This run uses the IHP SG13G2 PDK with a modified .lib file. The gates' delay, capacitance and power values were changed, so the results differ from those of the original IHP SG13G2. The other PDK files (.lef, .gds, wire RC) are unchanged.

<file path="src/rtl/softplus_arbiter.sv">
// Round-robin front end that time-shares one combinational Softplus datapath
// between NUM_REQ requesters, with operand and result register stages.
module softplus_arbiter #(
    parameter int NUM_REQ = 4,
    parameter int ID_W    = 2,
    parameter int CNT_W   = 16
) (
    input  logic                  clk,
    input  logic                  rst_n,
    input  logic [NUM_REQ-1:0]    req_valid,
    input  logic [32*NUM_REQ-1:0] req_data,
    output logic [NUM_REQ-1:0]    req_ready,
    output logic                  resp_valid,
    output logic [ID_W-1:0]       resp_id,
    output logic [31:0]           resp_data,
    input  logic                  resp_ready,
    output logic                  busy,
    output logic [CNT_W-1:0]      done_count
);

    logic [ID_W-1:0] rr_ptr;
    logic            s1_v;
    logic [ID_W-1:0] s1_id;
    logic [31:0]     s1_data;
    logic            s2_v;
    logic [ID_W-1:0] s2_id;
    logic [31:0]     s2_data;

    logic            s1_free;
    logic            s2_free;
    logic            any_valid;
    logic            accept;
    logic            found;
    logic [ID_W:0]   idx;
    logic [ID_W-1:0] grant_id;
    logic [31:0]     req_word [NUM_REQ];
    logic [31:0]     op_sel;
    logic [31:0]     sp_result;

    assign s2_free   = !s2_v || resp_ready;
    assign s1_free   = !s1_v || s2_free;
    assign any_valid = |req_valid;
    assign accept    = any_valid && s1_free;

    for (genvar gi = 0; gi < NUM_REQ; gi++) begin : g_req
        assign req_word[gi]  = req_data[32*gi +: 32];
        assign req_ready[gi] = rst_n && accept && (grant_id == ID_W'(gi));
    end

    // First valid requester at or after rr_ptr, wrapping at NUM_REQ.
    always_comb begin
        found    = 1'b0;
        grant_id = '0;
        idx      = '0;
        for (int k = 0; k < NUM_REQ; k++) begin
            idx = {1'b0, rr_ptr} + (ID_W+1)'(k);
            if (idx >= (ID_W+1)'(NUM_REQ)) begin
                idx = idx - (ID_W+1)'(NUM_REQ);
            end
            if (!found && req_valid[idx[ID_W-1:0]]) begin
                found    = 1'b1;
                grant_id = idx[ID_W-1:0];
            end
        end
    end

    assign op_sel = req_word[grant_id];

    // Softplus sampled every 0.25 over [-2, 3], unsigned Q2.16.
    function automatic logic [17:0] sp_lut(input logic [4:0] k);
        case (k)
            5'd0:    sp_lut = 18'd8318;
            5'd1:    sp_lut = 18'd10501;
            5'd2:    sp_lut = 18'd13200;
            5'd3:    sp_lut = 18'd16510;
            5'd4:    sp_lut = 18'd20530;
            5'd5:    sp_lut = 18'd25354;
            5'd6:    sp_lut = 18'd31069;
            5'd7:    sp_lut = 18'd37745;
            5'd8:    sp_lut = 18'd45426;
            5'd9:    sp_lut = 18'd54130;
            5'd10:   sp_lut = 18'd63837;
            5'd11:   sp_lut = 18'd74506;
            5'd12:   sp_lut = 18'd86066;
            5'd13:   sp_lut = 18'd98430;
            5'd14:   sp_lut = 18'd111504;
            5'd15:   sp_lut = 18'd125189;
            5'd16:   sp_lut = 18'd139390;
            5'd17:   sp_lut = 18'd154023;
            5'd18:   sp_lut = 18'd169010;
            5'd19:   sp_lut = 18'd184285;
            default: sp_lut = 18'd199792;
        endcase
    endfunction

    logic        x_sgn;
    logic [7:0]  x_exp;
    logic [23:0] x_man;
    logic        x_nan;
    logic        x_gt3;
    logic        x_ltm2;
    logic [7:0]  shamt;
    logic [18:0] mag;
    logic [18:0] u_pos;
    logic [4:0]  seg;
    logic [4:0]  seg_next;
    logic [13:0] frac;
    logic [17:0] t0;
    logic [17:0] t1;
    logic [13:0] diff;
    logic [27:0] prod;
    logic [17:0] y;
    logic [4:0]  lead;
    logic [23:0] norm;
    logic [31:0] approx;

    assign x_sgn  = s1_data[31];
    assign x_exp  = s1_data[30:23];
    assign x_man  = {1'b1, s1_data[22:0]};
    assign x_nan  = (x_exp == 8'hFF) && (s1_data[22:0] != 23'd0);
    assign x_gt3  = !x_sgn && (s1_data[30:0] > 31'h4040_0000) && !x_nan;
    assign x_ltm2 = x_sgn && (s1_data[30:0] > 31'h4000_0000) && !x_nan;
    assign shamt  = 8'd134 - x_exp;

    always_comb begin
        mag = '0;
        if (x_exp >= 8'd111 && x_exp <= 8'd133) begin
            mag = 19'(x_man >> shamt);
        end
    end

    // Offset by +2.0 so the segment index is a plain bit slice.
    assign u_pos    = x_sgn ? (19'd131072 - mag) : (19'd131072 + mag);
    assign seg      = u_pos[18:14];
    assign frac     = u_pos[13:0];
    assign seg_next = (seg >= 5'd20) ? 5'd20 : seg + 5'd1;
    assign t0       = sp_lut(seg);
    assign t1       = sp_lut(seg_next);
    assign diff     = 14'(t1 - t0);
    assign prod     = diff * frac;
    assign y        = t0 + 18'(prod >> 14);

    always_comb begin
        lead = '0;
        for (int b = 0; b < 18; b++) begin
            if (y[b]) begin
                lead = 5'(b);
            end
        end
    end

    assign norm   = {y, 6'd0} << (5'd17 - lead);
    assign approx = {1'b0, 8'(lead) + 8'd111, 23'(norm)};

    always_comb begin
        sp_result = approx;
        if (x_nan) begin
            sp_result = 32'h7FC0_0000;
        end else if (x_gt3) begin
            sp_result = s1_data;
        end else if (x_ltm2) begin
            sp_result = 32'h0000_0000;
        end
    end

    always_ff @(posedge clk or negedge rst_n) begin
        if (!rst_n) begin
            rr_ptr     <= '0;
            s1_v       <= 1'b0;
            s1_id      <= '0;
            s1_data    <= '0;
            s2_v       <= 1'b0;
            s2_id      <= '0;
            s2_data    <= '0;
            done_count <= '0;
        end else begin
            if (accept) begin
                s1_id   <= grant_id;
                s1_data <= op_sel;
                if (grant_id == ID_W'(NUM_REQ - 1)) begin
                    rr_ptr <= '0;
                end else begin
                    rr_ptr <= grant_id + 1'b1;
                end
            end
            if (s1_free) begin
                s1_v <= accept;
            end
            if (s2_free) begin
                s2_v <= s1_v;
                if (s1_v) begin
                    s2_id   <= s1_id;
                    s2_data <= sp_result;
                end
            end
            if (s2_v && resp_ready) begin
                done_count <= done_count + 1'b1;
            end
        end
    end

    assign resp_valid = s2_v;
    assign resp_id    = s2_id;
    assign resp_data  = s2_data;
    assign busy       = s1_v || s2_v;

endmodule

</file>
<file path="config.mk">
export PLATFORM = ihp-sg13g2
export DESIGN_NAME = softplus_arbiter
export DESIGN_NICKNAME = d
export VERILOG_FILES = /design/src/rtl/softplus_arbiter.sv
export SDC_FILE = /design/constraint.sdc
export NUM_CORES = 1
export LEC_CHECK = 0
export BUFFER_PORTS_ARGS = -buffer_cell sg13g2_buf_2
export CAP_MARGIN = 20
export CORE_ASPECT_RATIO = 2
export CORE_MARGIN = 22
export CORE_UTILIZATION = 65
export CTS_CLUSTER_DIAMETER = 100
export CTS_CLUSTER_SIZE = 6
export DETAILED_ROUTE_END_ITERATION = 6
export LIB_FILES = /design/modified/sg13g2_stdcell_typ_1p20V_25C.lib
export PLACE_DENSITY = 0.87
export SYNTH_ARGS = -nofsm -noshare
export SYNTH_HDL_FRONTEND = slang
export SYNTH_SLANG_ARGS = --single-unit
</file>
<file path="constraint.sdc">
create_clock -name clk -period 17.8 [get_ports clk]
set_clock_uncertainty 0.15 [all_clocks]
set_input_delay 0.89 -clock clk [delete_from_list [all_inputs] [get_ports clk]]
set_output_delay 0.89 -clock clk [all_outputs]
set_load 0.02 [all_outputs]
</file>
<file path="ihp-sg13g2_excerpts/config.mk">
# Some lines of ihp-sg13g2/config.mk
# The design's config.mk overrides what is set with ?=.
export DONT_USE_CELLS += \
sg13g2_lgcp_1 \
sg13g2_sighold \
sg13g2_slgcp_1 \
sg13g2_dfrbp_2
export IO_PLACER_V ?= Metal2
export IO_PLACER_H ?= Metal3
export MIN_ROUTING_LAYER    ?= Metal2
export MAX_ROUTING_LAYER    ?= Metal5
</file>
<file path="ihp-sg13g2_excerpts/tech.lef">
# Some lines of ihp-sg13g2/lef/sg13g2_tech.lef
LAYER Metal1
  TYPE ROUTING ;
  DIRECTION HORIZONTAL ;
  PITCH 0.42 ;
  WIDTH 0.16 ;
END Metal1
LAYER Metal2
  TYPE ROUTING ;
  DIRECTION VERTICAL ;
  PITCH 0.48 ;
  WIDTH 0.20 ;
END Metal2
LAYER Metal3
  TYPE ROUTING ;
  DIRECTION HORIZONTAL ;
  PITCH 0.42 ;
  WIDTH 0.20 ;
END Metal3
LAYER Metal4
  TYPE ROUTING ;
  DIRECTION VERTICAL ;
  PITCH 0.48 ;
  WIDTH 0.20 ;
END Metal4
LAYER Metal5
  TYPE ROUTING ;
  DIRECTION HORIZONTAL ;
  PITCH 0.42 ;
  WIDTH 0.20 ;
END Metal5
# Some lines of ihp-sg13g2/lef/sg13g2_stdcell.lef
SITE CoreSite
  CLASS CORE ;
  SIZE 0.48 BY 3.78 ;
END CoreSite
</file>
<file path="ihp-sg13g2_excerpts/setRC.tcl">
# Some lines of ihp-sg13g2/setRC.tcl
# Resistance in kohm and capacitance in pF, per um of wire. Final timing uses extracted values instead.
set_layer_rc -layer Metal2 -resistance 2.53519E-03 -capacitance 1.69121E-04
set_layer_rc -layer Metal3 -resistance 1.54329E-03 -capacitance 1.82832E-04
set_layer_rc -layer Metal4 -resistance 6.31424E-04 -capacitance 1.66454E-04
set_layer_rc -layer Metal5 -resistance 6.84051E-04 -capacitance 8.57431E-05
set_wire_rc -signal -resistance 2.07259E-03 -capacitance 1.73072E-04
set_wire_rc -clock -resistance 2.48603E-03 -capacitance 1.44812E-04
</file>
<file path="ihp-sg13g2_excerpts/modified/cells.lib">
/* modified .lib: these are not the original PDK's values */
/* Excerpt of the modified library that the flow read. It holds, for a selection of cell families,
   the type with the most total area after synthesis of run 1. It also covers part of the worst
   setup path after synthesis of run 1. Delay tables are given for some arcs of that path, cut to
   the rows and columns near its slews and loads. Of an arc's conditions, only those that set its
   delay on the path are kept. The other tables are samples, cut to their first index points.
   Everything else is left out. */
/* /design/modified/sg13g2_stdcell_typ_1p20V_25C.lib (modified) */
library (sg13g2_stdcell_typ_1p20V_25C) {
  delay_model : table_lookup;
  capacitive_load_unit (1,pf);
  leakage_power_unit : "1pW";
  time_unit : "1ns";
  voltage_unit : "1V";
  nom_voltage : 1.2;
  power_lut_template (POWER_7x7ds1) {
    variable_1 : input_transition_time;
    variable_2 : total_output_net_capacitance;
  }
  lu_table_template (TIMING_DELAY_7x7ds1) {
    variable_1 : input_net_transition;
    variable_2 : total_output_net_capacitance;
  }
  power_lut_template (passive_POWER_7x1ds1) {
    variable_1 : input_transition_time;
  }
  cell (sg13g2_a21o_1) {
    area : 12.7008;
    pin (X) {
      direction : "output";
      function : "((A1*A2)+B1)";
      timing () {
        related_pin : "A1";
        timing_sense : positive_unate;
        timing_type : combinational;
        when : "!B1";
        cell_rise (TIMING_DELAY_7x7ds1) {
          index_1 ("0.0186, 0.0966");
          index_2 ("0.001, 0.0234");
          values ( \
            "0.146191, 0.274143", \
            "0.211124, 0.339301" \
          );
        }
      }
    }
    pin (A1) {
      direction : "input";
      capacitance : 0.00222842;
      rise_capacitance : 0.00222218;
      fall_capacitance : 0.00223466;
    }
    pin (A2) {
      direction : "input";
      capacitance : 0.00230202;
      rise_capacitance : 0.00233814;
      fall_capacitance : 0.00226589;
    }
    pin (B1) {
      direction : "input";
      capacitance : 0.00215794;
      rise_capacitance : 0.00221069;
      fall_capacitance : 0.00210519;
    }
  }
  cell (sg13g2_a21oi_1) {
    area : 9.072;
    cell_leakage_power : 73.2653;
    pin (Y) {
      direction : "output";
      function : "!((A1*A2)+B1)";
    }
    pin (A1) {
      direction : "input";
      capacitance : 0.00247141;
      rise_capacitance : 0.00244845;
      fall_capacitance : 0.00249437;
    }
    pin (A2) {
      direction : "input";
      capacitance : 0.00250058;
      rise_capacitance : 0.00253857;
      fall_capacitance : 0.00246259;
    }
    pin (B1) {
      direction : "input";
      capacitance : 0.0023602;
      rise_capacitance : 0.00241802;
      fall_capacitance : 0.00230239;
    }
  }
  cell (sg13g2_and2_1) {
    area : 9.072;
    cell_leakage_power : 75.6855;
    pin (X) {
      direction : "output";
      function : "(A*B)";
      timing () {
        related_pin : "A";
        timing_sense : positive_unate;
        timing_type : combinational;
        cell_rise (TIMING_DELAY_7x7ds1) {
          index_1 ("0.174, 0.3294, 0.6408");
          index_2 ("0.001, 0.0234");
          values ( \
            "0.214104, 0.340449", \
            "0.267544, 0.399111", \
            "0.338802, 0.483368" \
          );
        }
      }
    }
    pin (A) {
      direction : "input";
      capacitance : 0.00226288;
      rise_capacitance : 0.00226449;
      fall_capacitance : 0.00226126;
    }
    pin (B) {
      direction : "input";
      capacitance : 0.00225715;
      rise_capacitance : 0.00230465;
      fall_capacitance : 0.00220964;
    }
  }
  cell (sg13g2_buf_1) {
    area : 7.2576;
    cell_leakage_power : 41.9205;
    pin (X) {
      direction : "output";
      function : "A";
      internal_power () {
        related_pin : "A";
        rise_power (POWER_7x7ds1) {
          index_1 ("0.0186, 0.0966");
          index_2 ("0.001, 0.0234");
          values ( \
            "0.00645729, 0.00692059", \
            "0.00615065, 0.00653039" \
          );
        }
      }
    }
    pin (A) {
      direction : "input";
      capacitance : 0.00208232;
      rise_capacitance : 0.00210931;
      fall_capacitance : 0.00205533;
    }
  }
  cell (sg13g2_buf_2) {
    area : 9.072;
    pin (X) {
      direction : "output";
      function : "A";
      timing () {
        related_pin : "A";
        timing_sense : positive_unate;
        timing_type : combinational;
        cell_rise (TIMING_DELAY_7x7ds1) {
          index_1 ("0.0186, 0.0966, 0.174");
          index_2 ("0.001, 0.0468");
          values ( \
            "0.0627965, 0.141346", \
            "0.104729, 0.18449", \
            "0.131861, 0.21328" \
          );
        }
      }
    }
    pin (A) {
      direction : "input";
      capacitance : 0.00240972;
      rise_capacitance : 0.00244996;
      fall_capacitance : 0.00236948;
    }
  }
  cell (sg13g2_dfrbpq_1) {
    area : 48.9888;
    cell_leakage_power : 377.782;
    pin (Q) {
      direction : "output";
      function : "IQ";
      timing () {
        related_pin : "CLK";
        timing_sense : non_unate;
        timing_type : rising_edge;
        cell_rise (TIMING_DELAY_7x7ds1) {
          index_1 ("0.0186, 0.0966, 0.174");
          index_2 ("0.001, 0.0234");
          values ( \
            "0.322003, 0.456405", \
            "0.399399, 0.534986", \
            "0.452277, 0.587615" \
          );
        }
      }
    }
    pin (CLK) {
      direction : "input";
      capacitance : 0.00210496;
      rise_capacitance : 0.00225671;
      fall_capacitance : 0.00192791;
      internal_power () {
        rise_power (passive_POWER_7x1ds1) {
          index_1 ("0.0186, 0.0966");
          values ( \
            "0.0133666, 0.0128992" \
          );
        }
      }
    }
    pin (D) {
      direction : "input";
      capacitance : 0.00107891;
      rise_capacitance : 0.00107124;
      fall_capacitance : 0.00108659;
    }
    pin (RESET_B) {
      direction : "input";
      capacitance : 0.00386586;
      rise_capacitance : 0.00387341;
      fall_capacitance : 0.00385957;
    }
    ff (IQ,IQN) {
      clear : "RESET_B'";
      clocked_on : "CLK";
      next_state : "D";
    }
  }
  cell (sg13g2_inv_1) {
    area : 5.4432;
    cell_leakage_power : 27.7214;
    pin (Y) {
      direction : "output";
      function : "!(A)";
      timing () {
        related_pin : "A";
        timing_sense : negative_unate;
        timing_type : combinational;
        cell_rise (TIMING_DELAY_7x7ds1) {
          index_1 ("0.0186, 0.0966");
          index_2 ("0.001, 0.0234, 0.039");
          values ( \
            "0.0298188, 0.123101, 0.185799", \
            "0.0577584, 0.1847, 0.249896" \
          );
        }
      }
    }
    pin (A) {
      direction : "input";
      capacitance : 0.00243733;
      rise_capacitance : 0.00248132;
      fall_capacitance : 0.00239335;
    }
  }
  cell (sg13g2_mux2_2) {
    area : 19.9584;
    pin (X) {
      direction : "output";
      function : "(!S*A0)+(S*A1)";
      timing () {
        related_pin : "S";
        timing_sense : negative_unate;
        timing_type : combinational;
        when : "(A0 * !A1)";
        cell_fall (TIMING_DELAY_7x7ds1) {
          index_1 ("0.0186, 0.0966");
          index_2 ("0.001, 0.0468");
          values ( \
            "0.327918, 0.489036", \
            "0.3963, 0.557934" \
          );
        }
      }
    }
    pin (A0) {
      direction : "input";
      capacitance : 0.00235627;
      rise_capacitance : 0.00238982;
      fall_capacitance : 0.00232271;
    }
    pin (A1) {
      direction : "input";
      capacitance : 0.00244398;
      rise_capacitance : 0.00247765;
      fall_capacitance : 0.00241031;
    }
    pin (S) {
      direction : "input";
      capacitance : 0.00428585;
      rise_capacitance : 0.00432531;
      fall_capacitance : 0.00424639;
    }
  }
  cell (sg13g2_mux4_1) {
    area : 38.1024;
    cell_leakage_power : 176.691;
    pin (X) {
      direction : "output";
      function : "(A0*(!S0*!S1))+(A1*(S0*!S1))+(A2*(!S0*S1))+(A3*(S0*S1))";
    }
    pin (A0) {
      direction : "input";
      capacitance : 0.00236504;
      rise_capacitance : 0.002402;
      fall_capacitance : 0.00232808;
    }
    pin (A1) {
      direction : "input";
      capacitance : 0.00234578;
      rise_capacitance : 0.00238047;
      fall_capacitance : 0.0023111;
    }
    pin (A2) {
      direction : "input";
      capacitance : 0.00236389;
      rise_capacitance : 0.00239938;
      fall_capacitance : 0.0023284;
    }
    pin (A3) {
      direction : "input";
      capacitance : 0.00241639;
      rise_capacitance : 0.00245088;
      fall_capacitance : 0.00238189;
    }
    pin (S0) {
      direction : "input";
      capacitance : 0.00701146;
      rise_capacitance : 0.00835606;
      fall_capacitance : 0.00566687;
    }
    pin (S1) {
      direction : "input";
      capacitance : 0.00426534;
      rise_capacitance : 0.0043123;
      fall_capacitance : 0.00421838;
    }
  }
  cell (sg13g2_nand2_1) {
    area : 7.2576;
    cell_leakage_power : 39.8103;
    pin (Y) {
      direction : "output";
      function : "!(A*B)";
      timing () {
        related_pin : "A";
        timing_sense : negative_unate;
        timing_type : combinational;
        cell_rise (TIMING_DELAY_7x7ds1) {
          index_1 ("0.0186, 0.0966, 0.174");
          index_2 ("0.001, 0.0234");
          values ( \
            "0.031578, 0.120736", \
            "0.0607508, 0.180023", \
            "0.0753092, 0.226998" \
          );
        }
      }
    }
    pin (A) {
      direction : "input";
      capacitance : 0.00219331;
      rise_capacitance : 0.00222501;
      fall_capacitance : 0.00216161;
    }
    pin (B) {
      direction : "input";
      capacitance : 0.00226337;
      rise_capacitance : 0.00235298;
      fall_capacitance : 0.00217375;
    }
  }
  cell (sg13g2_nor2_1) {
    area : 7.2576;
    cell_leakage_power : 48.0956;
    pin (Y) {
      direction : "output";
      function : "!(A+B)";
      timing () {
        related_pin : "A";
        timing_sense : negative_unate;
        timing_type : combinational;
        cell_rise (TIMING_DELAY_7x7ds1) {
          index_1 ("0.0186, 0.0966");
          index_2 ("0.001, 0.0234, 0.039");
          values ( \
            "0.0776036, 0.319896, 0.485988", \
            "0.12138, 0.377474, 0.544124" \
          );
        }
      }
    }
    pin (A) {
      direction : "input";
      capacitance : 0.00258458;
      rise_capacitance : 0.00256035;
      fall_capacitance : 0.0026088;
    }
    pin (B) {
      direction : "input";
      capacitance : 0.0024812;
      rise_capacitance : 0.00254385;
      fall_capacitance : 0.00241854;
    }
  }
  cell (sg13g2_o21ai_1) {
    area : 9.072;
    cell_leakage_power : 68.3856;
    pin (Y) {
      direction : "output";
      function : "!((A1+A2)*B1)";
      timing () {
        related_pin : "A2";
        timing_sense : negative_unate;
        timing_type : combinational;
        cell_rise (TIMING_DELAY_7x7ds1) {
          index_1 ("0.0186, 0.0966");
          index_2 ("0.001, 0.0234, 0.039");
          values ( \
            "0.111704, 0.413255, 0.618336", \
            "0.167884, 0.481305, 0.687058" \
          );
        }
      }
    }
    pin (A1) {
      direction : "input";
      capacitance : 0.00310183;
      rise_capacitance : 0.00318705;
      fall_capacitance : 0.00301661;
    }
    pin (A2) {
      direction : "input";
      capacitance : 0.00307335;
      rise_capacitance : 0.00324534;
      fall_capacitance : 0.00290137;
    }
    pin (B1) {
      direction : "input";
      capacitance : 0.00295286;
      rise_capacitance : 0.00303565;
      fall_capacitance : 0.00287007;
    }
  }
  cell (sg13g2_or2_1) {
    area : 9.072;
    cell_leakage_power : 49.4048;
    pin (X) {
      direction : "output";
      function : "(A+B)";
      timing () {
        related_pin : "A";
        timing_sense : positive_unate;
        timing_type : combinational;
        cell_rise (TIMING_DELAY_7x7ds1) {
          index_1 ("0.0186, 0.0966");
          index_2 ("0.001, 0.0234");
          values ( \
            "0.0992054, 0.21532", \
            "0.164614, 0.281649" \
          );
        }
      }
    }
    pin (A) {
      direction : "input";
      capacitance : 0.0025675;
      rise_capacitance : 0.00255767;
      fall_capacitance : 0.00257732;
    }
    pin (B) {
      direction : "input";
      capacitance : 0.002389;
      rise_capacitance : 0.00244292;
      fall_capacitance : 0.00233508;
    }
  }
  cell (sg13g2_tielo) {
    area : 7.2576;
    cell_leakage_power : 34.1303;
    pin (L_LO) {
      direction : "output";
      function : "0";
    }
  }
  cell (sg13g2_xnor2_1) {
    area : 14.5152;
    cell_leakage_power : 103.227;
    pin (Y) {
      direction : "output";
      function : "!(A^B)";
      internal_power () {
        related_pin : "B";
        rise_power (POWER_7x7ds1) {
          index_1 ("0.0186, 0.0966");
          index_2 ("0.001, 0.0234, 0.039");
          values ( \
            "0.00970469, 0.00966435, 0.00944418", \
            "0.00929331, 0.00948565, 0.00943891" \
          );
        }
      }
    }
    pin (A) {
      direction : "input";
      capacitance : 0.00466609;
      rise_capacitance : 0.00469363;
      fall_capacitance : 0.00463854;
    }
    pin (B) {
      direction : "input";
      capacitance : 0.0042233;
      rise_capacitance : 0.00424098;
      fall_capacitance : 0.00420562;
    }
  }
  cell (sg13g2_xor2_1) {
    area : 14.5152;
    pin (X) {
      direction : "output";
      function : "(A^B)";
      timing () {
        related_pin : "A";
        timing_sense : positive_unate;
        timing_type : combinational;
        when : "!B";
        cell_rise (TIMING_DELAY_7x7ds1) {
          index_1 ("0.0966, 0.174, 0.3294");
          index_2 ("0.001, 0.0234");
          values ( \
            "0.118485, 0.263594", \
            "0.145637, 0.290057", \
            "0.185664, 0.32929" \
          );
        }
      }
    }
    pin (A) {
      direction : "input";
      capacitance : 0.00476857;
      rise_capacitance : 0.00482533;
      fall_capacitance : 0.00471181;
    }
    pin (B) {
      direction : "input";
      capacitance : 0.00426256;
      rise_capacitance : 0.00432992;
      fall_capacitance : 0.00419519;
    }
  }
}
</file>
The following results are with the modified .lib, not the original.
## Word-level counts from Yosys, hierarchy flattened

Memory sizes are Yosys's and may differ from the RTL's.
Index checks and enable logic that the tools add are counted.

| storage, ports and cells | value |
|---|---|
| bits in registers | 88 |
| ROM bits | 1152 |
| input bits | 135 |
| output and inout bits | 56 |
| logic and storage cells | 125 |
| memories | 2 |

| cells by class | value |
|---|---|
| add/sub/neg operators | 17 |
| $mul | 1 |
| order comparisons | 14 |
| eq/ne operators | 4 |
| shifts and indexed selects | 2 |
| muxes and demuxes | 46 |
| bitwise operators | 1 |
| reduce and logical (&&, ||, !) cells | 30 |

Memories:

| name | words | bits a word | read ports | clocked after Yosys merged registers in | write ports | line | RTL |
|---|---|---|---|---|---|---|---|
| (name not given) | 32 | 18 | 1 | 0 | 0 | 71 | `case (k)` |
| (name not given) | 32 | 18 | 1 | 0 | 0 | 71 |  |

Operators by type and width:

| kind | count |
|---|---|
| $mux 32 | 4 |
| $mux 5 | 17 |
| $bmux 32 s2 | 1 |
| $gt 31x31->1 const B | 2 |
| $mux 19 | 2 |
| $mux 31 | 1 |
| $mul 14x14->28 | 1 |
| $shl 24x5->23 | 1 |
| $shr 24x8->19 | 1 |
| $reduce_bool 23->1 | 1 |
| $add 18x19->19 const A | 1 |
| $sub 18x19->19 const A | 1 |
| $add 18x14->18 | 1 |
| $mux 2 | 9 |
| $add 16x1->16 const B | 1 |
| $logic_and 1x1->1 | 16 |
| $sub 14x14->14 | 1 |
| $ge 3x3->1 const B | 4 |
| $lt 2x3->1 const B | 4 |
| $add 5x7->8 const B | 1 |
| $bmux 1 s2 | 4 |
| $eq 8x8->1 const B | 1 |
| $ge 8x7->1 const B | 1 |
| $le 8x8->1 const B | 1 |
| 18 further kinds | 38 |

## Depth between registers and ports, before layout

Gate-level depths: netlist of run 1.
An unclocked memory read counts as a cell.

| depth | value |
|---|---|
| depth in word-level cells | 33 |
| mapped depth | 73 |
| mapped depth without buffers | 42 |

## Worst setup path before layout of run 1

No wires, ideal clock.

| timing | value |
|---|---|
| kind | flip-flop to flip-flop |
| from | register s1_data[23] |
| to | register s2_data[15], in the netlist resp_data[15] |
| library setup time | 0.286 ns |
| arrival time | 12.113 ns |
| data required time | 17.364 ns |
| slack | 5.251 ns |
| stages on the path, launching flop included | 63 |
| buffers on the path | 20 |
| period minus slack after synthesis | 12.549 ns |
| path through | dfrbpq_1 buf_16 and3_2 buf_4 xnor2_1 buf_2 mux4_1 a22oi_1 buf_2 and3_2 a21oi_2 buf_8 or4_1 a221oi_1 buf_4 buf_16 mux2_2 a21o_1 [27 not listed] o21ai_1 a21o_1 buf_1 a21oi_1 o21ai_1 a21o_1 buf_2 a21o_1 xor2_1 a21oi_1 buf_2 o21ai_1 and2_1 buf_8 mux2_2 mux2_1 a221oi_1 o21ai_1 |

| on the way | value |
|---|---|
| longest elaborated chain between the ends | 33 |
| elaborated cells on any way between the ends | 48 |
| classes of those cells | 7 x add/sub; 1 x mul; 5 x order compare; 1 x eq/ne; 2 x shift; 23 x mux; 7 x reduce/logical; 2 x memory |

RTL lines:

| item | line | RTL |
|---|---|---|
| start, declared | 24 | `logic [31:0] s1_data;` |
| start signal, assigned | 179 | `s1_data <= op_sel;` |
| $sub 8x8->8, or another cell as far along | 123 | `assign shamt = 8'd134 - x_exp;` |
| $shr 24x8->19 or $logic_and 1x1->1 (tied branches) | 128, 127 |  |
| $mux 19 | 127 | `if (x_exp >= 8'd111 && x_exp <= 8'd133) begin` |
| $add 18x19->19 or $sub 18x19->19 (tied branches) | 133 | `assign u_pos = x_sgn ? (19'd131072 - mag) : (19'd131072 + mag);` |
| $mux 19 | 133 |  |
| $add 5x1->5 or $ge 5x5->1 (tied branches) | 136 | `assign seg_next = (seg >= 5'd20) ? 5'd20 : seg + 5'd1;` |
| $mux 5 | 136 |  |
| $mem_v2 32x18 | -- |  |
| [2 not listed] | -- |  |
| $add 18x14->18 | 141 | `assign y = t0 + 18'(prod >> 14);` |
| $mux 1 | 146 | `if (y[b]) begin` |
| $mux 5 (16 in series) | 146 |  |
| $sub 5x5->5 | 152 | `assign norm = {y, 6'd0} << (5'd17 - lead);` |
| $shl 24x5->23 | 152 |  |
| $mux 31 | 161 | `end else if (x_ltm2) begin` |
| $mux 32 | 159 | `end else if (x_gt3) begin` |
| $mux 32 (*) | 157 | `if (x_nan) begin` |
| end signal, assigned | 193 | `s2_data <= sp_result;` |
| end, declared | 27 | `logic [31:0] s2_data;` |

Every way passes the cells marked *; elsewhere a longest branch is shown, timed or not.
A chain may end at the register's enable or synchronous reset.

## Final worst setup path of run 1

| timing | value |
|---|---|
| from | register s1_data[23] |
| to | register s2_data[11], in the netlist resp_data[11] |

Same word-level chain as after synthesis.

## Use of the excerpt's cells after synthesis of run 1

Instances and area:

| cell | count | area (um^2) |
|---|---|---|
| dfrbpq_1 | 87 | 4262.0 |
| xnor2_1 | 245 | 3556.2 |
| buf_1 | 459 | 3331.2 |
| o21ai_1 | 315 | 2857.7 |
| nor2_1 | 336 | 2438.6 |
| nand2_1 | 332 | 2409.5 |
| a21oi_1 | 235 | 2131.9 |
| mux4_1 | 54 | 2057.5 |
| a21o_1 | 144 | 1828.9 |
| buf_2 | 149 | 1351.7 |
| xor2_1 | 88 | 1277.3 |
| and2_1 | 104 | 943.5 |
| inv_1 | 104 | 566.1 |
| or2_1 | 58 | 526.2 |
| mux2_2 | 4 | 79.8 |
| tielo | 1 | 7.3 |
| other types (26) | 1107 | 13605.4 |
| all cells | 3822 | 43230.9 |

## Worst setup path after synthesis of run 1, arc by arc

No wires, ideal clock.

| start of the path | value |
|---|---|
| kind | flip-flop to flip-flop |
| launch clock arrival | 0.0000 ns |

Arc by arc:

| cell | timing arc | transitions | input transition (ns) | fanout | output load (pF) | arc delay (ns) | arrival at the output (ns) |
|---|---|---|---|---|---|---|---|
| dfrbpq_1 | CLK->Q | rise->rise | 0.0000 | 1 | 0.0160 | 0.3930 | 0.3930 |
| buf_16 | A->X | rise->rise | 0.1535 | 10 | 0.0478 | 0.1357 | 0.5288 |
| and3_2 | C->X | rise->rise | 0.0358 | 1 | 0.0036 | 0.2445 | 0.7733 |
| buf_4 | A->X | rise->rise | 0.0629 | 6 | 0.0182 | 0.1218 | 0.8951 |
| xnor2_1 | B->Y | rise->rise | 0.0416 | 1 | 0.0024 | 0.0893 | 0.9844 |
| buf_2 | A->X | rise->rise | 0.0612 | 10 | 0.0340 | 0.1428 | 1.1273 |
| mux4_1 | S0->X | rise->fall | 0.0896 | 1 | 0.0024 | 0.4834 | 1.6107 |
| a22oi_1 | B1->Y | fall->rise | 0.0755 | 1 | 0.0024 | 0.1595 | 1.7702 |
| buf_2 | A->X | rise->rise | 0.1248 | 4 | 0.0097 | 0.1299 | 1.9002 |
| and3_2 | C->X | rise->rise | 0.0406 | 2 | 0.0074 | 0.2612 | 2.1613 |
| a21oi_2 | A2->Y | rise->fall | 0.0792 | 3 | 0.0130 | 0.1627 | 2.3240 |
| buf_8 | A->X | fall->fall | 0.1125 | 10 | 0.0296 | 0.1295 | 2.4535 |
| [39 not listed] | -- | -- | -- | -- | -- | -- | -- |
| buf_2 | A->X | rise->rise | 0.0546 | 4 | 0.0116 | 0.1004 | 9.7906 |
| a21o_1 | A1->X | rise->rise | 0.0413 | 2 | 0.0095 | 0.2138 | 10.0044 |
| xor2_1 | A->X | rise->rise | 0.0999 | 4 | 0.0121 | 0.1913 | 10.1957 |
| a21oi_1 | A1->Y | rise->fall | 0.1420 | 1 | 0.0024 | 0.1567 | 10.3525 |
| buf_2 | A->X | fall->fall | 0.1021 | 6 | 0.0146 | 0.1319 | 10.4844 |
| o21ai_1 | A2->Y | fall->rise | 0.0424 | 3 | 0.0068 | 0.2083 | 10.6926 |
| and2_1 | A->X | rise->rise | 0.2042 | 1 | 0.0080 | 0.2644 | 10.9570 |
| buf_8 | A->X | rise->rise | 0.0919 | 7 | 0.0216 | 0.1115 | 11.0685 |
| mux2_2 | S->X | rise->fall | 0.0309 | 3 | 0.0069 | 0.3596 | 11.4281 |
| mux2_1 | A0->X | fall->fall | 0.0896 | 1 | 0.0024 | 0.2681 | 11.6962 |
| a221oi_1 | B2->Y | fall->rise | 0.0719 | 1 | 0.0032 | 0.2665 | 11.9626 |
| o21ai_1 | A2->Y | rise->fall | 0.2035 | 1 | 0.0011 | 0.1502 | 12.1128 |

| at the end point | value |
|---|---|
| arrival time | 12.1128 ns |
| data required time | 17.3637 ns |
| slack | 5.2509 ns |

The following results are with the modified .lib, not the original.
==> summary.txt, run 1 <==
Status
  – Status: finished, violations left
  – Failing checks: fanout limit

Timing
  – Final hold vios: 0
  – Max Slew Vio Count: 0
  – Slew @ Worst Pin: 1278 ps
  – Fin crit share: 95.96%
  – Setup violators final: 0
  – Max-fanout violation count: 1
  – Final min period: 17080 ps
  – Slew headroom: 49.04%
  – Max Freq: 58.54 MHz

Die
  – Starting density of the core: 65.49%
  – Die width: 226.4 um
  – Die area: 92520 um^2
  – TAP cells: 0
  – CORE AREA: 66020 um^2
  – Die height: 408.7 um
  – Std-Cell Rows: 96
  – IO Pins: 191

Final layout
  – Fraction of layout cells with a size suffix above 1: 8.586%
  – Design area: 42420 um^2
  – Area Growth Syn to Fin: -1.880%
  – Reg area: 4262 um^2
  – Fill cells: 3608
  – Nets: 3820
  – Multi-input gate area: 32580 um^2
  – # diodes: 0

Global route
  – GR peak layer: Metal2
  – Metal3 track demand over resource: 17.06%
  – Via count of the first global-routing pass: 24570
  – Global-route wire length before repair: 178800 um
  – Metal2 Use GR: 44.70%
  – GRT Resource Usage Total: 17.06%
  – Total grt overflow: 0
  – Largest net degree at the start of global routing: 17
  – Global Route Metal4 Usage: 10.97%
  – Initial antenna violation count: 0

Setup path
  – CP required: 17630 ps
  – Top delay family on crit path: compound AO/OA/AOI/OAI gates
  – Crit path DAT: 16910 ps
  – CP max stage delay: 690 ps
  – Critical Path Start Type: flop
  – Critical path's slowest cell: mux4_1
  – Crit Path Class: flop to flop
  – Crit. End Element: flop
  – Reg2reg end: resp_data[11]
  – CP most frequent cell: buf_1
  – Worst reg-to-reg setup slack: 720 ps
  – R2R cell count: 53
  – CP Buf/Inv Count: 12
  – Worst Path Max Fanout: 8
  – Worst reg2reg startpoint: s1_data[23]

Hold path
  – Min-delay src: done_count[15]
  – Hold path cells: 1
  – Hold Path End: done_count[15]
  – Worst hold path class: flop to flop

CTS
  – CTS Hold Bufs: 0
  – Root Buffer: buf_16
  – Register clock-pin slew on the reported worst setup and hold paths: 30 ps
  – Num CTS Buffers: 17
  – Clock Tree Buf Depth: 2
  – Worst-Skew Late Latency: 250 ps
  – CTS H-tree depth: 4
  – CTS tree: built
  – Sink Count: 87

Yosys
  – Post-synthesis sequential element count: 87
  – Post-synth top area cell: dfrbpq_1
  – Netlist Area Pre-Place: 43240 um^2
  – Cell variety after synth: 42
  – Prevailing post-synth register cell: dfrbpq_1
  – Synth warn: 1
  – Seq/Total Area, Yosys: 9.859%
  – Area share of the largest cell type after synthesis: 9.859%
  – Top cells by count, synth: buf_1 (459), nor2_1 (336), nand2_1 (332), o21ai_1 (315), xnor2_1 (245)
  – Syn_area_per_cell: 11.31 um^2
  – Post-Synthesis Cells: 3822
  – Most frequent cell after synthesis: buf_1
  – Net Count, Synth: 3957
  – Area contributors post-synth: dfrbpq_1 (9.9%), xnor2_1 (8.2%), buf_1 (7.7%)

Drt
  – DR vias: 29110
  – Initial drt markers: 3657
  – DR WL/cell: 33.42 um
  – First-pass iteration count of the detailed router: 7
  – Final WL: 123400 um
  – Residual DRC: 0
  – DRT antenna net count: 0
  – Via/cell ratio: 7.883

Placement
  – DP Area: 41120 um^2
  – PortBufs: 189
  – Dpl hpwl: 104400 um
  – Routability Congestion: 0.7321

Run
  – Max cap viols: 0
registers in the layout, summed over array words and instances, names as in the netlist:
name	flops
done_count	16
resp_data	31
resp_id	2
resp_valid	1
rr_ptr	2
s1_data	32
s1_id	2
s1_v	1
metal layers:
| metal | vias up | wire length [um] |
|---|---|---|
| Metal5 | - | 579 |
| Metal4 | 193 | 33780 |
| Metal3 | 3034 | 37090 |
| Metal2 | 12920 | 51930 |
| Metal1 | 12960 | - |
cell type report:
type	count	share of cell area [%]
timing repair buffer	517	9.781
sequential	87	10.05
tie	1	0.01711
inverter	107	1.386
clock buffer	26	1.972
multi-input combinational	2954	76.80
through the flow:
step           util [%]  TNS [ps]  std cells  hold slack (ps)  setup slack [ps]
2_1_floorplan         -         0       3822            386.3              5251
3_3_place_gp      62.29         0       3614            368.5             934.7
3_5_place_dp      62.29         0       3614            362.5             449.5
4_1_cts           63.56         0       3640            378.7             362.6
5_1_grt           64.26    -196.8       3692            422.3            -67.19
6_report          64.26         0       3692            371.7             718.7
kinds of logic after synthesis:
family | Yosys count | share of synthesized area (%)
xor+xnor | 333 | 11.18
compound gates | 948 | 23.31
flops | 87 | 9.859
buf+inv | 780 | 14.86
simple gates | 1527 | 32.14
other cells | 1 | 0.01679
mux | 146 | 8.637
layout by cell type, fill, tap and decap left out, types with 117 or more instances in the layout:
master	count
a21oi_1	234
a21o_1	144
buf_2	215
o21ai_1	315
a22oi_1	117
xnor2_1	245
nand2_1	332
buf_1	310
nand3_1	155
nor2_1	335
how the worst max path moves through the flow:
| stage | from | to | slack, ps | cells after the start |
|---|---|---|---|---|
| final | s1_data[23] | resp_data[11] | 720 | 53 |
| after global routing | s1_data[23] | resp_data[22] | -70 | 55 |
| after CTS | s1_data[23] | resp_data[15] | 360 | 46 |
| after detailed placement | s1_data[23] | resp_data[15] | 450 | 47 |
| after global placement | s1_data[23] | resp_data[15] | 930 | 47 |
| after floorplan | s1_data[23] | resp_data[15] | 5250 | 62 |
what timing repair did:
item                       4_1_cts  5_1_grt
setup endpoints to repair        0       25
gates resized for setup          0        9
setup buffers                    0       52
Power of run 1 is left out: the tool's default activity adds up to more than one toggle a clock period on the data nets, which glitch-free logic cannot reach.
==> inputs of run 2 (changes only) <==
==> constraint.sdc (replaced) <==
create_clock -name clk -period 17.8 [get_ports clk]
set_clock_uncertainty 0.15 [all_clocks]
set_input_delay 3.56 -clock clk [delete_from_list [all_inputs] [get_ports clk]]
set_output_delay 3.56 -clock clk [all_outputs]
set_load 0.02 [all_outputs]
The following results are with the modified .lib, not the original.
==> run 2 against run 1 <==
The run still ends with fanout limit unresolved. Critical path type unchanged. First-iteration DRC count down 0.46%. Critical path depth shrank 1. Worst setup slack improved by 23 ps. Hold slack about the same. Via count is 0.95% lower. Critical endpoint is now resp_data[15].
==> summary.txt, run 2 (synthesis gave the netlist of run 1 again) <==
Global route
  – GR peak layer: Metal2
  – Via count of the first global-routing pass: 24310
  – Largest net degree at the start of global routing: 17
  – Metal3 track demand over resource: 16.79%
  – Global Route Metal4 Usage: 10.47%
  – Total grt overflow: 0
  – GRT Resource Usage Total: 16.83%
  – Global-route wire length before repair: 176900 um
  – Metal2 Use GR: 44.48%
  – Initial antenna violation count: 0

Drt
  – Initial drt markers: 3640
  – Via/cell ratio: 7.804
  – First-pass iteration count of the detailed router: 5
  – DR vias: 28830
  – DR WL/cell: 32.93 um
  – DRT antenna net count: 0
  – Residual DRC: 0
  – Final WL: 121600 um

Placement
  – DP Area: 41080 um^2
  – Dpl hpwl: 102900 um
  – PortBufs: 189
  – Routability Congestion: 0.7484

Timing
  – Final hold vios: 0
  – Setup violators final: 0
  – Final min period: 17060 ps
  – Fin crit share: 95.84%
  – Slew @ Worst Pin: 1224 ps
  – Slew headroom: 51.17%
  – Max-fanout violation count: 1
  – Max Freq: 58.62 MHz
  – Final TNS setup: 0 ps
  – Max Slew Vio Count: 0

Setup path
  – CP Launch Point: s1_data[23]
  – Top delay family on crit path: compound AO/OA/AOI/OAI gates
  – Worst Path Max Fanout: 8
  – Critical Path Stages: 52
  – R2R cell count: 52
  – CP most frequent cell: buf_1
  – CP max stage delay: 680 ps
  – Worst setup path end: resp_data[15]
  – Crit path DAT: 16860 ps
  – Critical Path Start Type: flop
  – CP Buf/Inv Count: 11
  – CP required: 17600 ps
  – Crit Path Class: flop to flop
  – Worst reg-to-reg setup slack: 740 ps
  – Worst reg2reg startpoint: s1_data[23]
  – Reg2reg end: resp_data[15]
  – Critical path's slowest cell: mux4_1
  – Crit. End Element: flop

Final layout
  – Nets: 3822
  – Most flops, register: s1_data
  – Max reg flops: 32
  – Design area: 42460 um^2
  – Fill cells: 3550
  – Multi-input gate area: 32570 um^2
  – # diodes: 0
  – Most frequent cells in the layout: nor2_1 (335), nand2_1 (331), o21ai_1 (315)
  – Reg area: 4262 um^2
  – Fraction of layout cells with a size suffix above 1: 8.554%
  – Commonest non-fill, non-tap cell in the layout: nor2_1
  – Area Growth Syn to Fin: -1.805%

CTS
  – CTS H-tree depth: 4
  – CTS tree: built
  – Register clock-pin slew on the reported worst setup and hold paths: 30 ps
  – Root Buffer: buf_16
  – Num CTS Buffers: 17
  – Worst-Skew Late Latency: 240 ps
  – Clock Tree Buf Depth: 2
  – Sink Count: 87
  – CTS Hold Bufs: 0

Die
  – TAP cells: 0
  – Die width: 226.4 um
  – Std-Cell Rows: 96
  – IO Pins: 191
  – CORE AREA: 66020 um^2
  – Starting density of the core: 65.49%
  – Die height: 408.7 um
  – Die area: 92520 um^2

Hold path
  – Worst hold path class: flop to flop

Run
  – Max cap viols: 0

Status
  – Failing checks: fanout limit
  – Status: finished, violations left
==> run 2: cell count changes in the layout (fill, tap and decap cells not counted), moves of 2 or more <==
cell and change:
and2_2 -2, and2_1 +2, nor3_1 +2, nor3_2 -2
==> run 2: worst min path at each step <==
stage	from	to	slack, ps	cells after the start
after floorplan	s1_id[0]	s1_id[0]	390	2
after global placement	done_count[15]	done_count[15]	370	1
after detailed placement	done_count[15]	done_count[15]	370	1
after CTS	done_count[15]	done_count[15]	380	1
after global routing	done_count[15]	done_count[15]	390	1
final	done_count[15]	done_count[15]	370	1
==> run 2: stage by stage <==
| stage | worst slack (ps) | hold slack [ps] | util [%] | instances |
|---|---|---|---|---|
| CTS | 199.2 | 383.5 | 63.49 | 3634 |
| detailed placement | 532.6 | 369.9 | 62.23 | 3608 |
| global placement | 900.4 | 373.2 | 62.23 | 3608 |
| global route | -79.51 | 394.1 | 64.31 | 3694 |
| finish | 741.2 | 371.4 | 64.31 | 3694 |
| floorplan | 5251 | 386.3 | - | 3822 |
==> run 2: repair_timing <==
item                                    4_1_cts  5_1_grt
endpoints found under the setup margin        0       25
gates resized for setup                       0        6
setup buffers                                 0       60
==> run 2: area by class of cell <==
cell class              instances  share of cell area [%]
inverters                     107                   1.385
clock buffers                  26                   1.970
tie cells                       1                 0.01709
repair buffers                519                   9.864
flip-flops and latches         87                   10.04
multi-input cells            2954                   76.73
==> run 2: per-layer routing <==
layer | wire, um | part of all wire, % | up-vias
Metal5 | 614 | 0.50 | -
Metal4 | 32070 | 26 | 190
Metal3 | 36800 | 30 | 2810
Metal2 | 52160 | 43 | 12860
Metal1 | - | - | 12970
==> run 2: worst register-to-register path: cells and delay by family (launching register included) <==
kind,cells,stage delay [ps]
multiplexers,5,2450
AND/OR/NAND/NOR,14,4880
XOR/XNOR,1,230
flip-flops,1,500
buffers and inverters,11,2430
AO/OA/AOI/OAI,21,6090
Power of run 2 is left out for the same reason.
==> inputs of run 3 (changes only) <==
--- a/config.mk
+++ b/config.mk
@@ -13,6 +13,7 @@
 export CTS_CLUSTER_DIAMETER = 100
 export CTS_CLUSTER_SIZE = 6
 export DETAILED_ROUTE_END_ITERATION = 6
+export GPL_TIMING_DRIVEN = 0
 export LIB_FILES = /design/modified/sg13g2_stdcell_typ_1p20V_25C.lib
 export PLACE_DENSITY = 0.87
 export SYNTH_ARGS = -nofsm -noshare
The following results are with the modified .lib, not the original.
==> run 3 against run 2 <==
The flow finishes with violations (DRC). Global-route usage up 3.8 points. Routed wire length up 22%. Die area unchanged. Critical path depth up 22. Fmax down 1.3%. Critical endpoint is now resp_data[13]. Largest cell class unchanged.
==> summary.txt, run 3 (synthesis gave the netlist of run 1 again) <==
Status
  – Status: finished, violations left
  – Failing checks: DRC

Placement
  – Pre-CTS setup slack: 12.35 ps
  – PortBufs: 186
  – Dpl hpwl: 124400 um
  – Routability Congestion: 0.6294

Drt
  – Metal3 routed WL: 41690 um
  – Residual DRC: 5
  – Top sig layer: Metal5
  – Metal2 Wirelength: 59340 um
  – Final WL: 148800 um
  – DR WL/cell: 34.86 um
  – Initial drt markers: 4111
  – DRT antenna net count: 0
  – DR WL Metal4: 46470 um
  – DR vias: 32160
  – Via/cell ratio: 7.538
  – First-pass iteration count of the detailed router: 7

Timing
  – Worst setup margin: 522.1 ps
  – Max Freq: 57.88 MHz
  – Final hold vios: 0
  – Fin crit share: 97.07%
  – Max-fanout violation count: 0
  – Setup violators final: 0
  – Final min period: 17280 ps
  – Slew @ Worst Pin: 742.6 ps
  – Max Slew Vio Count: 0
  – Slew headroom: 70.38%

Setup path
  – Crit Path Class: flop to flop
  – CP most frequent cell: buf_2
  – Critical Path Start Type: flop
  – Worst reg2reg startpoint: s1_data[23]
  – Crit path DAT: 17080 ps
  – Worst Path Max Fanout: 8
  – Critical path's slowest cell: mux4_1
  – Crit. End Element: flop
  – R2R cell count: 74
  – CP max stage delay: 630 ps
  – CP required: 17610 ps
  – Worst reg-to-reg setup slack: 520 ps
  – Reg2reg end: resp_data[13]

Hold path
  – Hold path cells: 1
  – Hold Path End: done_count[15]
  – Min-delay src: done_count[15]
  – Worst hold path class: flop to flop

CTS
  – Clock Tree Buf Depth: 3
  – Register clock-pin slew on the reported worst setup and hold paths: 20 ps
  – CTS tree: built
  – Root Buffer: buf_16
  – Worst-Skew Late Latency: 310 ps
  – Sink Count: 87
  – Num CTS Buffers: 25
  – CTS H-tree depth: 4

Final layout
  – Multi-input gate area: 32620 um^2
  – Fraction of layout cells with a size suffix above 1: 12.49%
  – Fill cells: 3338
  – Most frequent cells in the layout: buf_1 (673), buf_2 (354), nor2_1 (334)
  – Commonest non-fill, non-tap cell in the layout: buf_1
  – Most flops, register: s1_data
  – # diodes: 0
  – Nets: 4397
  – Max reg flops: 32
  – Reg area: 4262 um^2
  – Area Growth Syn to Fin: 10.74%

Die
  – Std-Cell Rows: 96
  – Die area: 92520 um^2
  – TAP cells: 0
  – Starting density of the core: 65.49%
  – CORE AREA: 66020 um^2
  – Die width: 226.4 um
  – Die height: 408.7 um
  – IO Pins: 191

Global route
  – Global-route wire length before repair: 210500 um
  – Initial antenna violation count: 0
  – GRT Resource Usage Total: 20.63%
  – Total grt overflow: 0
  – Largest net degree at the start of global routing: 9
  – Via count of the first global-routing pass: 27650

Run
  – Max cap viols: 0
[run 3: per-stage QoR]
stage               instance area [um^2]  instances  utilization (%)  hold slack [ps]  TNS [ps]
floorplan                          43240       3822                -            386.3         0
global placement                   44920       4008            68.05            357.0         0
detailed placement                 46400       4211            70.28            384.7         0
CTS                                47630       4248            72.15            387.8         0
global route                       47880       4267            72.53            412.0    -62.90
finish                             47880       4267            72.53            387.3         0
[run 3: worst max path at each step]
stage / start / to / slack [ps]
after floorplan: s1_data[23] / resp_data[15] / 5250
after CTS: s1_data[23] / resp_data[15] / 20
final: s1_data[23] / resp_data[13] / 520
after global placement: s1_data[23] / resp_data[15] / 2240
after detailed placement: s1_data[23] / resp_data[15] / 10
after global routing: s1_data[23] / resp_data[13] / -40
[run 3: timing repair]
| action | 4_1_cts | 5_1_grt |
|---|---|---|
| resized for setup | 1 | 20 |
| pin swaps | 2 | 25 |
| setup buffers | 5 | 19 |
| hold buffers | 0 | 0 |
| endpoints found under the setup margin | 8 | 24 |
[run 3: critical path, delay by kind of cell (launching register included)]
kind,cells,cell delay (ps)
AO/OA/AOI/OAI,21,4490
flip-flops,1,460
AND/OR/NAND/NOR,12,3460
buffers and inverters,33,5610
XOR/XNOR,4,730
multiplexers,4,1880
[run 3: final cells by class]
class                           count  area share, %
Sequential cell                    87          8.902
Tie cell                            1        0.01516
Timing Repair Buffer              413          7.052
Multi-Input combinational cell   2954          68.14
Clock buffer                       32          2.475
Buffer                            673          12.19
Inverter                          107          1.228
[run 3: layer usage]
layer | vias to the layer above | GRT usage, %
Metal4 | 437 | 18.74
Metal5 | - | 0
Metal3 | 3370 | 19.22
Metal1 | 14120 | -
Metal2 | 14240 | 50.39
Power of run 3 is left out for the same reason.
